<file path="src/rtl/sim_ctrl_responder.sv">
// Simulation control responder: memory-mapped stdout FIFO plus PASS/FAIL/EXIT
// terminal flags, attached to an OBI data port with single-cycle responses.
module sim_ctrl_responder #(
  parameter logic [31:0] BASE_ADDR  = 32'h1000_0000,
  parameter int unsigned FIFO_DEPTH = 8
) (
  input  logic        clk_i,
  input  logic        rst_i,
  input  logic        data_req_i,
  output logic        data_gnt_o,
  input  logic [31:0] data_addr_i,
  input  logic        data_we_i,
  input  logic [3:0]  data_be_i,
  input  logic [31:0] data_wdata_i,
  output logic        data_rvalid_o,
  output logic [31:0] data_rdata_o,
  output logic        data_err_o,
  output logic        char_valid_o,
  output logic [7:0]  char_data_o,
  input  logic        char_ready_i,
  output logic        tests_passed_o,
  output logic        tests_failed_o,
  output logic        exit_valid_o,
  output logic [31:0] exit_value_o
);

  localparam int unsigned PTR_W = $clog2(FIFO_DEPTH);
  localparam int unsigned CNT_W = PTR_W + 1;

  localparam logic [4:0] OFF_PRINT  = 5'h00;
  localparam logic [4:0] OFF_PASS   = 5'h04;
  localparam logic [4:0] OFF_FAIL   = 5'h08;
  localparam logic [4:0] OFF_EXIT   = 5'h0C;
  localparam logic [4:0] OFF_STATUS = 5'h10;

  typedef enum logic [1:0] {
    ST_RUN   = 2'd0,
    ST_DRAIN = 2'd1,
    ST_DONE  = 2'd2
  } state_e;

  typedef enum logic [1:0] {
    EV_PASS = 2'd0,
    EV_FAIL = 2'd1,
    EV_EXIT = 2'd2
  } event_e;

  state_e            state_q;
  event_e            event_q;
  logic [31:0]       exit_data_q;
  logic              passed_q, failed_q, exit_valid_q;
  logic [31:0]       exit_value_q;

  logic [7:0]        fifo_mem_q [FIFO_DEPTH];
  logic [PTR_W-1:0]  wr_ptr_q, rd_ptr_q;
  logic [CNT_W-1:0]  count_q;

  logic              rvalid_q, err_q;
  logic [31:0]       rdata_q;
  logic              err_d;
  logic [31:0]       rdata_d;

  logic [31:0]       offset;
  logic [4:0]        reg_off;
  logic              in_window, fifo_empty, fifo_full;
  logic              is_print_wr, is_term_wr, push, pop;
  logic [31:0]       status_word;
  logic              unused_be;

  assign unused_be = ^data_be_i[3:1];

  // Unsigned subtraction wraps addresses below the base to large values.
  assign offset    = data_addr_i - BASE_ADDR;
  assign in_window = offset < 32'd32;
  assign reg_off   = offset[4:0];

  assign fifo_empty = (count_q == '0);
  assign fifo_full  = (count_q == CNT_W'(FIFO_DEPTH));

  assign is_print_wr = data_we_i && (reg_off == OFF_PRINT);
  assign is_term_wr  = data_we_i &&
                       (reg_off == OFF_PASS || reg_off == OFF_FAIL || reg_off == OFF_EXIT);

  // Backpressure uses the registered full flag only, so a pop never frees a slot same-cycle.
  assign data_gnt_o = data_req_i && in_window && !rst_i &&
                      !(is_print_wr && fifo_full && (state_q == ST_RUN));

  assign push = data_gnt_o && is_print_wr && (state_q == ST_RUN) && data_be_i[0];
  assign pop  = !fifo_empty && char_ready_i;

  assign status_word = {14'b0, state_q, 6'b0, fifo_empty, fifo_full, 8'(count_q)};

  // NOTE: every output of a combinational block gets a default first so no latch is inferred.
  always_comb begin
    err_d   = 1'b0;
    rdata_d = '0;
    if (data_we_i) begin
      err_d = !(reg_off == OFF_PRINT || is_term_wr);
    end else if (reg_off == OFF_STATUS) begin
      rdata_d = status_word;
    end else begin
      err_d = 1'b1;
    end
  end

  // NOTE: sequential state uses non-blocking assignments so all registers update together.
  always_ff @(posedge clk_i) begin
    if (rst_i) begin
      rvalid_q <= 1'b0;
      err_q    <= 1'b0;
      rdata_q  <= '0;
    end else begin
      rvalid_q <= data_gnt_o;
      err_q    <= data_gnt_o && err_d;
      rdata_q  <= data_gnt_o ? rdata_d : '0;
    end
  end

  assign data_rvalid_o = rvalid_q;
  assign data_err_o    = err_q;
  assign data_rdata_o  = rdata_q;

  // NOTE: the storage array is not reset; pointers and count alone define which entries are valid.
  always_ff @(posedge clk_i) begin
    if (push) begin
      fifo_mem_q[wr_ptr_q] <= data_wdata_i[7:0];
    end
  end

  always_ff @(posedge clk_i) begin
    if (rst_i) begin
      wr_ptr_q <= '0;
      rd_ptr_q <= '0;
      count_q  <= '0;
    end else begin
      if (push) wr_ptr_q <= wr_ptr_q + PTR_W'(1);
      if (pop)  rd_ptr_q <= rd_ptr_q + PTR_W'(1);
      case ({push, pop})
        2'b10:   count_q <= count_q + CNT_W'(1);
        2'b01:   count_q <= count_q - CNT_W'(1);
        default: count_q <= count_q;
      endcase
    end
  end

  assign char_valid_o = !fifo_empty;
  assign char_data_o  = fifo_mem_q[rd_ptr_q];

  // Only the first terminal event is latched; the flags follow once stdout has drained.
  always_ff @(posedge clk_i) begin
    if (rst_i) begin
      state_q      <= ST_RUN;
      event_q      <= EV_PASS;
      exit_data_q  <= '0;
      passed_q     <= 1'b0;
      failed_q     <= 1'b0;
      exit_valid_q <= 1'b0;
      exit_value_q <= '0;
    end else begin
      case (state_q)
        ST_RUN: begin
          if (data_gnt_o && is_term_wr) begin
            state_q     <= ST_DRAIN;
            exit_data_q <= data_wdata_i;
            if (reg_off == OFF_PASS)      event_q <= EV_PASS;
            else if (reg_off == OFF_FAIL) event_q <= EV_FAIL;
            else                          event_q <= EV_EXIT;
          end
        end
        ST_DRAIN: begin
          if (fifo_empty) begin
            state_q <= ST_DONE;
            case (event_q)
              EV_PASS: passed_q <= 1'b1;
              EV_FAIL: failed_q <= 1'b1;
              default: begin
                exit_valid_q <= 1'b1;
                exit_value_q <= exit_data_q;
              end
            endcase
          end
        end
        ST_DONE: state_q <= ST_DONE;
        default: state_q <= ST_RUN;
      endcase
    end
  end

  assign tests_passed_o = passed_q;
  assign tests_failed_o = failed_q;
  assign exit_valid_o   = exit_valid_q;
  assign exit_value_o   = exit_value_q;

endmodule

</file>
<file path="config.mk">
export PLATFORM = ihp-sg13g2
export DESIGN_NAME = sim_ctrl_responder
export DESIGN_NICKNAME = d
export VERILOG_FILES = /design/src/rtl/sim_ctrl_responder.sv
export SDC_FILE = /design/constraint.sdc
export NUM_CORES = 1
export LEC_CHECK = 0
export ABC_AREA = 0
export BUFFER_PORTS_ARGS = -buffer_cell sg13g2_buf_1
export CORE_ASPECT_RATIO = 0.6
export CORE_MARGIN = 20
export CORE_UTILIZATION = 55
export DETAILED_ROUTE_END_ITERATION = 16
export HOLD_SLACK_MARGIN = 0.12
export PLACE_DENSITY = 0.82
export RECOVER_POWER = 50
export SYNTH_ARGS = -nofsm -noshare
export SYNTH_HDL_FRONTEND = slang
export SYNTH_SLANG_ARGS = --single-unit
</file>
<file path="constraint.sdc">
create_clock -name clk_i -period 2.5 [get_ports clk_i]
set_input_delay 0.375 -clock clk_i [delete_from_list [all_inputs] [get_ports clk_i]]
set_output_delay 0.375 -clock clk_i [all_outputs]
set_load 0.1 [all_outputs]
</file>
==> summary.txt, run 1 <==
Critical path
  – R2R Setup Slk: 0.79 ns
  – Critical path fanouts, max: 8
  – Worst r2r dst: fifo_mem_q[4][5]$_DFFE_PP_
  – Worst-case reg-to-reg path depth: 7
  – Worst R2R Start: state_q[0]$_SDFFE_PP0P_
  – Kind of critical path: flip-flop to output port
  – Critical Path Source Type: flip-flop
  – Critical Path Sink Type: output port
  – CP required: between 2 and 2.5 ns
  – Critical path arrival: 1.78 ns

CTS
  – # H-tree levels: 5
  – # hold bufs at CTS: 0
  – CTS Buffer Depth: 3
  – CTS tree: built
  – Sink Count: 158
  – CTS root buffer: buf_8
  – CTS clk-pin slew, worst paths: 0.03 ns
  – Post-CTS sizing: 0
  – Worst-Skew Late Latency: 0.37 ns
  – Total CTS buffers: 49
  – Postcts setup bufs: 0

Synth
  – Post-synthesis instance area: 0.01310 mm^2
  – Post-Syn Instances: 637
  – Count of cell types in the netlist: 34
  – Synth Register Bits: 158
  – Largest cells by area after synthesis: dfrbpq_1 59%, mux2_1 11%, nand2_1 7.5%
  – Yosys top cell area share: roughly three fifths
  – Leading area contributor after synthesis: dfrbpq_1
  – YS warnings: 1
  – Most common library cells after synthesis: 158 x dfrbpq_1, 135 x nand2_1, 77 x mux2_1
  – Synth Flop Type: dfrbpq_1
  – Synth Area per Inst: 20.57 um^2
  – Seq/Total Area, Yosys: 59.08%
  – Most numerous cell in the Yosys netlist: dfrbpq_1

Detailed routing
  – Number of routed nets with antenna violations: 0
  – Via count: slightly above 5,000
  – DRT Wirelength: 25.16 mm
  – Vias per inst: 5.292
  – WL/cell: 25.99 um
  – Drt first pass iters: 4
  – DRT iter0 DRCs: 246
  – DRC Markers: 0

Floorplanning
  – N_taps: 0
  – Die Ht: 159.6 um
  – Rows: 30
  – Die area: around 0.038 mm^2
  – Initial Utilization: 58.14%
  – Core Area: 0.02253 mm^2
  – Die width: 239.3 um
  – IO Count: 152

Worst hold path
  – HP Start: data_wdata_i[21]
  – Hold path endpoint: exit_data_q[21]$_SDFFE_PP0P_
  – Hold Crit Class: input pin to flip-flop
  – Cell count of the worst hold path: 3

Pwr
  – Lkg Pwr: 0.4739 uW
  – Total power density per cell area: 383.2 mW/mm^2
  – Worst VDD drop: 5.206 mV

STA
  – Final Cycle Share: 86.32%
  – RSZ-0062 raised after global routing: no
  – Setup violators final: 0
  – Relative slew slack: around 80%
  – Setup Total Neg Slack: 0 ns
  – Final Slew Violations: 0
  – Skew final: 0.01541 ns
  – Max-fanout violation count: 1
  – Least-Margin Pin Slew: a little under 0.5 ns
  – Final hold viol count: 0
  – Fmax: 0.4634 GHz
  – Period minus WS final: 2.158 ns

Placement
  – Routability congestion estimate: 0.5922
  – Placed insts: 917
  – Hpwl dp: 19.17 mm
  – Count of input and output buffers: 124

Layout
  – Non-Filler Instances: 968
  – Fillers: about 1,000
  – Sequential cell area: 0.007740 mm^2
  – Post-layout nets: ~1,000
  – Multi-input logic area: 0.004581 mm^2
  – Layout area overhead: 26.08%
  – N_diodes: 0
  – Share of layout cells above drive strength 1: 5.888%

Job
  – Maxcap violations: 0

Status
  – Failing checks: max-fanout violations
  – Status: complete, but fails checks

Global routing
  – Vias in the first global route: roughly 5,500
  – Largest net degree at the start of global routing: 17
  – Grt total ovfl: 0
  – Total track usage: around 8.8%
  – First-pass GRT wire length: 38.87 mm
  – Initial antenna violation count: 0
## per-stage QoR
| step | util [%] | hold slack, ns | area [um^2] | total power, uW | setup WS, ns |
|---|---|---|---|---|---|
| after floorplan | - | 0.2733 | 14410 | 3582 | 0.6801 |
| after global placement | 66.75 | 0.2796 | 15040 | 3611 | 0.4307 |
| after detailed placement | 66.75 | 0.2854 | 15040 | 3613 | 0.3477 |
| after CTS | 73.47 | 0.1508 | 16560 | 6332 | 0.3201 |
| after global routing | 73.30 | 0.1320 | 16520 | 6474 | 0.2617 |
| final | 73.30 | 0.1674 | 16520 | 6329 | 0.3419 |
## worst max-delay path by stage
stage	end
final	char_data_o[0]
after detailed placement	fifo_mem_q[3][5]$_DFFE_PP_
after global routing	char_data_o[0]
after CTS	char_data_o[0]
after global placement	fifo_mem_q[3][2]$_DFFE_PP_
after floorplan	char_data_o[0]
## per-layer routing
| layer | routed length (um) | track usage [%] | vias up |
|---|---|---|---|
| Metal5 | 1 | 0 | - |
| Metal4 | 359 | 0 | 2 |
| Metal3 | 11630 | 14.72 | 65 |
| Metal2 | 13170 | 21.11 | 2301 |
| Metal1 | - | - | 2755 |
## worst max-delay path: stages (launching register included)
cell and delay, ns:
dfrbpq_1 0.38, buf_2 0.31, mux4_1 0.28, mux2_1 0.14, buf_1 0.30
## area by class of cell
class / instances / area share, %
Clock buffer: 49 / 9.106
Timing Repair Buffer: 180 / 7.974
Tie cell: 182 / 7.996
Sequential cell: 158 / 46.86
Clock inverter: 2 / 0.06591
Multi-Input combinational cell: 389 / 27.74
Inverter: 8 / 0.2636
## state kept, by name, summed over array words and instances (netlist names), 2 cells and up, named ones only
register      count
fifo_mem_q       64
exit_data_q      32
exit_value_o     32
data_rdata_o      8
count_q           4
rd_ptr_q          3
wr_ptr_q          3
event_q           2
state_q           2
## logic make-up (layout without fill, tap and decap cells)
logic type,Yosys count,count (layout),share of synthesized area (%)
XOR/XNOR,8,8,0.8863
flip-flops,158,158,59.08
multiplexers,93,93,15.32
other,2,182,0.1108
AO/OA/AOI/OAI,73,73,5.110
buffers and inverters,88,239,5.678
AND/OR/NAND/NOR,215,215,13.82
## placed cells by master (no fill, tap or decap), types with 6 or more instances in the layout
cell type / synthesis / layout
nand2_1: 135 / 135
tielo: 1 / 24
inv_1: 7 / 10
nor2b_1: 6 / 6
nand3_1: 10 / 10
buf_8: 3 / 33
buf_16: 0 / 16
nand2b_1: 8 / 8
tiehi: 1 / 158
xnor2_1: 6 / 6
mux2_1: 77 / 77
dfrbpq_1: 158 / 158
nor2_1: 16 / 16
and2_1: 9 / 9
a21oi_1: 71 / 71
mux4_1: 16 / 16
buf_1: 57 / 177
## power by group
part	switching [uW]	internal [uW]	total (uW)
sequential	0.574	3430	3430
clock	838	1900	2740
combinational	141	26.7	168
total	979	5350	6330
Power figures use the tool's default switching activity.
==> run 2: changes to the inputs <==
==> constraint.sdc (replaced) <==
create_clock -name clk_i -period 2.5 [get_ports clk_i]
set_input_delay 0.125 -clock clk_i [delete_from_list [all_inputs] [get_ports clk_i]]
set_output_delay 0.125 -clock clk_i [all_outputs]
set_load 0.1 [all_outputs]
==> summary.txt, run 2 (synthesis gave the netlist of run 1 again) <==
Status
  – Status: complete, but fails checks (unchanged)
  – Failing checks: max-fanout violations (unchanged)

Critical path
  – Worst-case reg-to-reg path depth: 5 (was 7)
  – CP bufs+invs: 2 (unchanged)
  – R2R Setup Slk: 0.54 ns (was 0.79 ns)
  – Top delay family on crit path: simple AND/OR/NAND/NOR gates (was buffers and inverters)
  – CP peak stage delay: 0.42 ns (was 0.38 ns)
  – Kind of critical path: input pin to flip-flop (was flip-flop to output port)
  – Worst R2R Start: state_q[1]$_SDFFE_PP0P_ (was state_q[0]$_SDFFE_PP0P_)
  – Critical path fanouts, max: 8 (unchanged)
  – Worst r2r dst: fifo_mem_q[4][5]$_DFFE_PP_ (unchanged)
  – CP required: 2.74 ns (was 2.12 ns)
  – Critical path arrival: 2.28 ns (was 1.78 ns)
  – CP max-delay cell: nor3_2 (was dfrbpq_1)
  – Critical Path Source Type: input pin (was flip-flop)
  – Critical Path Stages: 8 (was 4)
  – CP Cell Sequence: dlygate4sd3_1, buf_1, nand2b_1, nor4_2, nand3_1, or4_1, nor3_2, mux2_1 (was buf_2, mux4_1, mux2_1, buf_1)
  – Critical Path Sink Type: flip-flop (was output port)

Global routing
  – Initial antenna violation count: 0 (unchanged)
  – Vias in the first global route: 5,705 (was 5,490)
  – Largest net degree at the start of global routing: 17 (unchanged)
  – First-pass GRT wire length: 40.54 mm (was 38.87 mm)
  – Grt total ovfl: 0 (unchanged)
  – Total track usage: 9.220% (was 8.786%)

Floorplanning
  – IO Count: 152 (unchanged)
  – N_taps: 0 (unchanged)
  – Core Area: 0.02253 mm^2 (unchanged)
  – Rows: 30 (unchanged)
  – Die area: 0.03817 mm^2 (unchanged)
  – Die Ht: 159.6 um (unchanged)
  – Die width: 239.3 um (unchanged)
  – Initial Utilization: 58.14% (unchanged)

Detailed routing
  – Via count: 5,210 (was 5,123)
  – Vias per inst: 5.164 (was 5.292)
  – WL/cell: 26.05 um (was 25.99 um)
  – DRC Markers: 0 (unchanged)
  – Number of routed nets with antenna violations: 0 (unchanged)
  – DRT iter0 DRCs: 250 (was 246)
  – Drt first pass iters: 4 (unchanged)
  – DRT Wirelength: 26.28 mm (was 25.16 mm)

Worst hold path
  – Cell count of the worst hold path: 5 (was 3)
  – Hold path endpoint: wr_ptr_q[2]$_SDFFE_PP0P_ (was exit_data_q[21]$_SDFFE_PP0P_)
  – HP Start: data_be_i[0] (was data_wdata_i[21])
  – Hold Crit Class: input pin to flip-flop (unchanged)

CTS
  – Worst-Skew Late Latency: 0.37 ns (about the same)
  – Postcts setup bufs: 0 (unchanged)
  – Sink Count: 158 (unchanged)
  – CTS root buffer: buf_8 (unchanged)
  – CTS clk-pin slew, worst paths: 0.03 ns (about the same)
  – Total CTS buffers: 49 (unchanged)
  – Post-CTS sizing: 0 (unchanged)
  – CTS Buffer Depth: 3 (unchanged)
  – # H-tree levels: 5 (unchanged)
  – CTS tree: built (unchanged)

Layout
  – Layout area overhead: 31.33% (was 26.08%)
  – Finished Core Util: 76.35% (was 73.30%)
  – Commonest non-fill, non-tap cell in the layout: buf_1 (unchanged)
  – Post-layout nets: 1,082 (was 1,041)
  – Most flop-heavy register: fifo_mem_q (unchanged)
  – Max reg flops: 64 (unchanged)
  – Most frequent cells in the layout: 177 x buf_1, 158 x dfrbpq_1, 158 x tiehi (unchanged)
  – Share of layout cells above drive strength 1: 5.649% (was 5.888%)
  – N_diodes: 0 (unchanged)

Pwr
  – Clock Power Share: 43.0% (was 43.2%)
  – Sequential power share: 53.7% (was 54.1%)
  – Power, Total: 6380 uW (was 6329 uW)
  – Lkg Pwr: 0.4575 uW (was 0.4739 uW)
  – Total power density per cell area: 370.8 mW/mm^2 (was 383.2 mW/mm^2)
  – Switching part of the total: 15.62% (was 15.47%)
  – Switching power: 996.6 uW (was 979.2 uW)
  – Worst VDD drop: 6.698 mV (was 5.206 mV)
  – Internal: 5383 uW (was 5349 uW)
  – Comb pwr share: 3.3% (was 2.6%)

STA
  – Setup Total Neg Slack: 0 ns (unchanged)
  – Final hold viol count: 0 (unchanged)
  – Final Slew Violations: 0 (unchanged)
  – Setup violators final: 0 (unchanged)
  – Least-Margin Pin Slew: 0.4957 ns (was 0.4894 ns)
  – Final setup margin: 0.4653 ns (was 0.3419 ns)
  – Relative slew slack: 80.23% (was 80.48%)
  – Fmax: 0.4915 GHz (was 0.4634 GHz)
  – Period minus WS final: 2.035 ns (was 2.158 ns)
  – Fin Hold WS: 0.1301 ns (was 0.1674 ns)
  – Skew final: 0.01304 ns (was 0.01541 ns)
  – RSZ-0062 raised after global routing: no (unchanged)
  – Final Cycle Share: 81.39% (was 86.32%)
  – Max-fanout violation count: 1 (unchanged)

Placement
  – Hpwl dp: 19.00 mm (was 19.17 mm)
  – Count of input and output buffers: 124 (unchanged)
  – Pre-CTS worst setup slack: 0.3814 ns (was 0.3477 ns)
  – Routability congestion estimate: 0.5948 (was 0.5922)

Job
  – Maxcap violations: 0 (unchanged)
==> run 2: changes by cell type in the layout (fill, tap and decap cells not counted), sizes merged <==
cell and delta:
dlygate4sd3 +43, buf -2
==> run 2: repair_timing <==
action | CTS | global route
hold buffers | 43 | 0
hold endpoints to repair | 54 | 0
setup endpoints to repair | 0 | 0
==> run 2: stage by stage <==
| step | cell area [um^2] | std cells |
|---|---|---|
| 2_1_floorplan | 14410 | 817 |
| 4_1_cts | 17220 | 1009 |
| 3_5_place_dp | 15000 | 915 |
| 6_report | 17210 | 1009 |
| 5_1_grt | 17210 | 1009 |
| 3_3_place_gp | 15000 | 915 |
==> run 2: worst max-delay path by stage <==
stage	from	end	slack [ns]
CTS	data_addr_i[4]	fifo_mem_q[4][4]$_DFFE_PP_	0.48
detailed placement	data_addr_i[12]	fifo_mem_q[4][4]$_DFFE_PP_	0.38
floorplan	flip-flop	char_data_o[0]	0.93
global placement	data_addr_i[12]	fifo_mem_q[4][2]$_DFFE_PP_	0.48
global route	data_addr_i[4]	fifo_mem_q[4][5]$_DFFE_PP_	0.37
finish	data_addr_i[4]	fifo_mem_q[4][5]$_DFFE_PP_	0.47
==> run 2: layout make-up <==
cell class	count	area, um^2
Inverter	8	45.36
Fill cell	876	5329
Clock inverter	2	10.89
Tie cell	182	1321
Timing Repair Buffer	221	1996
Multi-Input combinational cell	389	4589
Clock buffer	49	1504
Sequential cell	158	7740
==> run 2: power groups by stage <==
stage	sequential, uW	clock, uW	combinational (uW)
CTS	3430	2740	198
finish	3430	2750	209
global placement	3450	0	156
floorplan	3450	0	129
global route	3420	2880	225
detailed placement	3450	0	158
==> run 2: worst min-delay path: stages <==
cell,delay [ns]
buf_1,0.05
nand3_1,0.09
nor4_1,0.08
xnor2_1,0.08
nor2_1,0.04
==> run 2: layer usage <==
metal / part of all wire (%) / track usage, % / wire (um) / vias to the layer above
Metal4: 2.0 / 0.4772 / 514 / 0
Metal3: 44 / 14.72 / 11580 / 63
Metal1: - / - / - / 2833
Metal2: 54 / 22.61 / 14190 / 2314
Metal5: 0 / 0 / 0 / -
==> run 3: changes to the inputs <==
clock period = 2 ns   (was 2.5 ns; I/O delays follow)
==> summary.txt, run 3 (synthesis gave the netlist of run 1 again) <==
Detailed routing
  – Number of routed nets with antenna violations: 0 (unchanged)
  – DRT Wirelength: 26.45 mm (was 26.28 mm)
  – Drt first pass iters: 6 (was 4)
  – DRC Markers: 0 (unchanged)
  – DRT iter0 DRCs: 260 (was 250)
  – Via count: 5,291 (was 5,210)
  – WL/cell: 25.98 um (was 26.05 um)
  – Vias per inst: 5.197 (was 5.164)

CTS
  – Total CTS buffers: 49 (unchanged)
  – # H-tree levels: 5 (unchanged)
  – Worst-Skew Late Latency: 0.37 ns (about the same)
  – Sink Count: 158 (unchanged)
  – CTS Buffer Depth: 3 (unchanged)
  – CTS clk-pin slew, worst paths: 0.03 ns (about the same)
  – CTS tree: built (unchanged)
  – CTS root buffer: buf_8 (unchanged)
  – Postcts setup bufs: 0 (unchanged)

Status
  – Status: complete, but fails checks (unchanged)
  – Failing checks: max-fanout violations (unchanged)

Pwr
  – Clock Power Share: 42.9% (was 43.0%)
  – Worst VDD drop: 7.169 mV (was 6.698 mV)
  – Switching part of the total: 15.51% (was 15.62%)
  – Comb pwr share: 3.3% (about the same)
  – Sequential power share: 53.8% (was 53.7%)
  – Lkg Pwr: 0.4463 uW (was 0.4575 uW)
  – Switching power: 1236 uW (was 996.6 uW)
  – Total power density per cell area: 459.8 mW/mm^2 (was 370.8 mW/mm^2)
  – Internal: 6730 uW (was 5383 uW)

Layout
  – Post-layout nets: 1,091 (was 1,082)
  – Commonest non-fill, non-tap cell in the layout: buf_1 (unchanged)
  – Most frequent cells in the layout: 176 x buf_1, 158 x dfrbpq_1, 158 x tiehi (was 177 x buf_1, 158 x dfrbpq_1, 158 x tiehi)
  – Share of layout cells above drive strength 1: 6.287% (was 5.649%)
  – Max reg flops: 64 (unchanged)
  – Most flop-heavy register: fifo_mem_q (unchanged)
  – Non-Filler Instances: 1,018 (was 1,009)
  – Layout area overhead: 32.25% (was 31.33%)
  – Design area: 0.01733 mm^2 (was 0.01721 mm^2)
  – N_diodes: 0 (unchanged)

Worst hold path
  – Hold Crit Class: input pin to flip-flop (unchanged)

STA
  – Period minus WS final: 1.910 ns
  – Final hold viol count: 0 (unchanged)
  – Final Cycle Share: 95.50%
  – Final setup margin: 0.08995 ns (was 0.4653 ns)
  – Setup violators final: 0 (unchanged)
  – Least-Margin Pin Slew: 0.4506 ns (was 0.4957 ns)
  – Setup Total Neg Slack: 0 ns (unchanged)
  – Fmax: 0.5235 GHz
  – Relative slew slack: 82.03% (was 80.23%)
  – RSZ-0062 raised after global routing: no (unchanged)
  – Final Slew Violations: 0 (unchanged)
  – Skew final: 0.004647 ns (was 0.01304 ns)
  – Max-fanout violation count: 1 (unchanged)

Floorplanning
  – IO Count: 152 (unchanged)
  – Die width: 239.3 um (unchanged)
  – Rows: 30 (unchanged)
  – N_taps: 0 (unchanged)
  – Die Ht: 159.6 um (unchanged)
  – Initial Utilization: 58.14% (unchanged)
  – Core Area: 0.02253 mm^2 (unchanged)
  – Die area: 0.03817 mm^2 (unchanged)

Placement
  – Pre-CTS worst setup slack: 0.2284 ns (was 0.3814 ns)
  – Count of input and output buffers: 124 (unchanged)
  – Hpwl dp: 19.22 mm (was 19.00 mm)
  – Routability congestion estimate: 0.5959 (was 0.5948)
  – Dpl cell area: 0.01511 mm^2 (was 0.01500 mm^2)
  – Placed insts: 922 (was 915)

Global routing
  – Total track usage: 9.285% (was 9.220%)
  – First-pass GRT wire length: 41.08 mm (was 40.54 mm)
  – Largest net degree at the start of global routing: 17 (unchanged)
  – Initial antenna violation count: 0 (unchanged)
  – Vias in the first global route: 5,699 (was 5,705)
  – Grt total ovfl: 0 (unchanged)

Critical path
  – CP required: 2.25 ns (was 2.74 ns)
  – CP max-delay cell: dlygate4sd3_1 (was nor3_2)
  – Critical path fanouts, max: 7 (was 8)
  – Critical path arrival: 2.16 ns (was 2.28 ns)
  – CP Cell Sequence: dlygate4sd3_1, buf_1, nand2b_1, nor4_2, buf_1, and4_1, nand2b_1, nor3_1, dlygate4sd3_1, and2_1 (was dlygate4sd3_1, buf_1, nand2b_1, nor4_2, nand3_1, or4_1, nor3_2, mux2_1)
  – CP peak stage delay: 0.48 ns (was 0.42 ns)
  – Critical Path Sink Type: flip-flop (unchanged)
  – Top delay family on crit path: buffers and inverters (was simple AND/OR/NAND/NOR gates)
  – CP bufs+invs: 4 (was 2)
  – Kind of critical path: input pin to flip-flop (unchanged)
  – Critical Path Source Type: input pin (unchanged)

Job
  – Maxcap violations: 0 (unchanged)
==> run 3: final timing paths <==
| kind | start | endpoint | slack (ns) | cells past startpoint |
|---|---|---|---|---|
| worst max-delay path | data_addr_i[4] | data_rdata_o[3]$_SDFF_PP0_ | 0.09 | 10 |
| worst min-delay path | data_addr_i[11] | data_rvalid_o$_SDFF_PP0_ | 0.18 | 5 |
| worst max register to register | count_q[0]$_SDFFE_PP0P_ | data_rdata_o[3]$_SDFF_PP0_ | 0.13 | 6 |
| worst min register to register | exit_data_q[11]$_SDFFE_PP0P_ | exit_value_o[11]$_SDFFE_PP0P_ | 0.29 | 2 |
==> run 3: routing by layer <==
layer   vias up  routed length (um)  GRT usage (%)
Metal5        -                   0              0
Metal4        0                 437        0.04544
Metal3       86               11770          15.07
Metal2     2351               14240          22.88
Metal1     2854                   -              -
==> run 3: layout make-up <==
class	instances	area [um^2]
Sequential cell	158	7740
Fill cell	893	5207
Multi-Input combinational cell	389	4578
Timing Repair Buffer	230	2128
Clock buffer	49	1504
Tie cell	182	1321
Inverter	8	45.36
Clock inverter	2	10.89
==> run 3: stage by stage <==
step                util [%]  hold WS (ns)  power, uW
finish                 76.89        0.1800       7966
global route           76.89        0.1750       8140
detailed placement     67.06        0.2716       4516
global placement       67.06        0.2662       4514
CTS                    77.05        0.1769       7964
floorplan                  -        0.1863       4478
==> run 3: worst register-to-register path: cells and delay by family (launching register included) <==
kind	cells	stage delay, ns
buffers and inverters	1	0.48
AND/OR/NAND/NOR	5	1.05
flip-flops	1	0.24
==> run 3: power groups by stage <==
| stage | Clock, uW | Combinational (uW) | Sequential (uW) |
|---|---|---|---|
| final | 3420 | 264 | 4280 |
| after global routing | 3580 | 284 | 4280 |
| after CTS | 3430 | 250 | 4280 |
| after detailed placement | 0 | 198 | 4320 |
| after global placement | 0 | 196 | 4320 |
| after floorplan | 0 | 161 | 4320 |
==> run 3: repair_timing <==
item,in CTS,in global routing
hold buffers,45,0
gates resized for setup,0,0
endpoints found under the hold margin,81,0
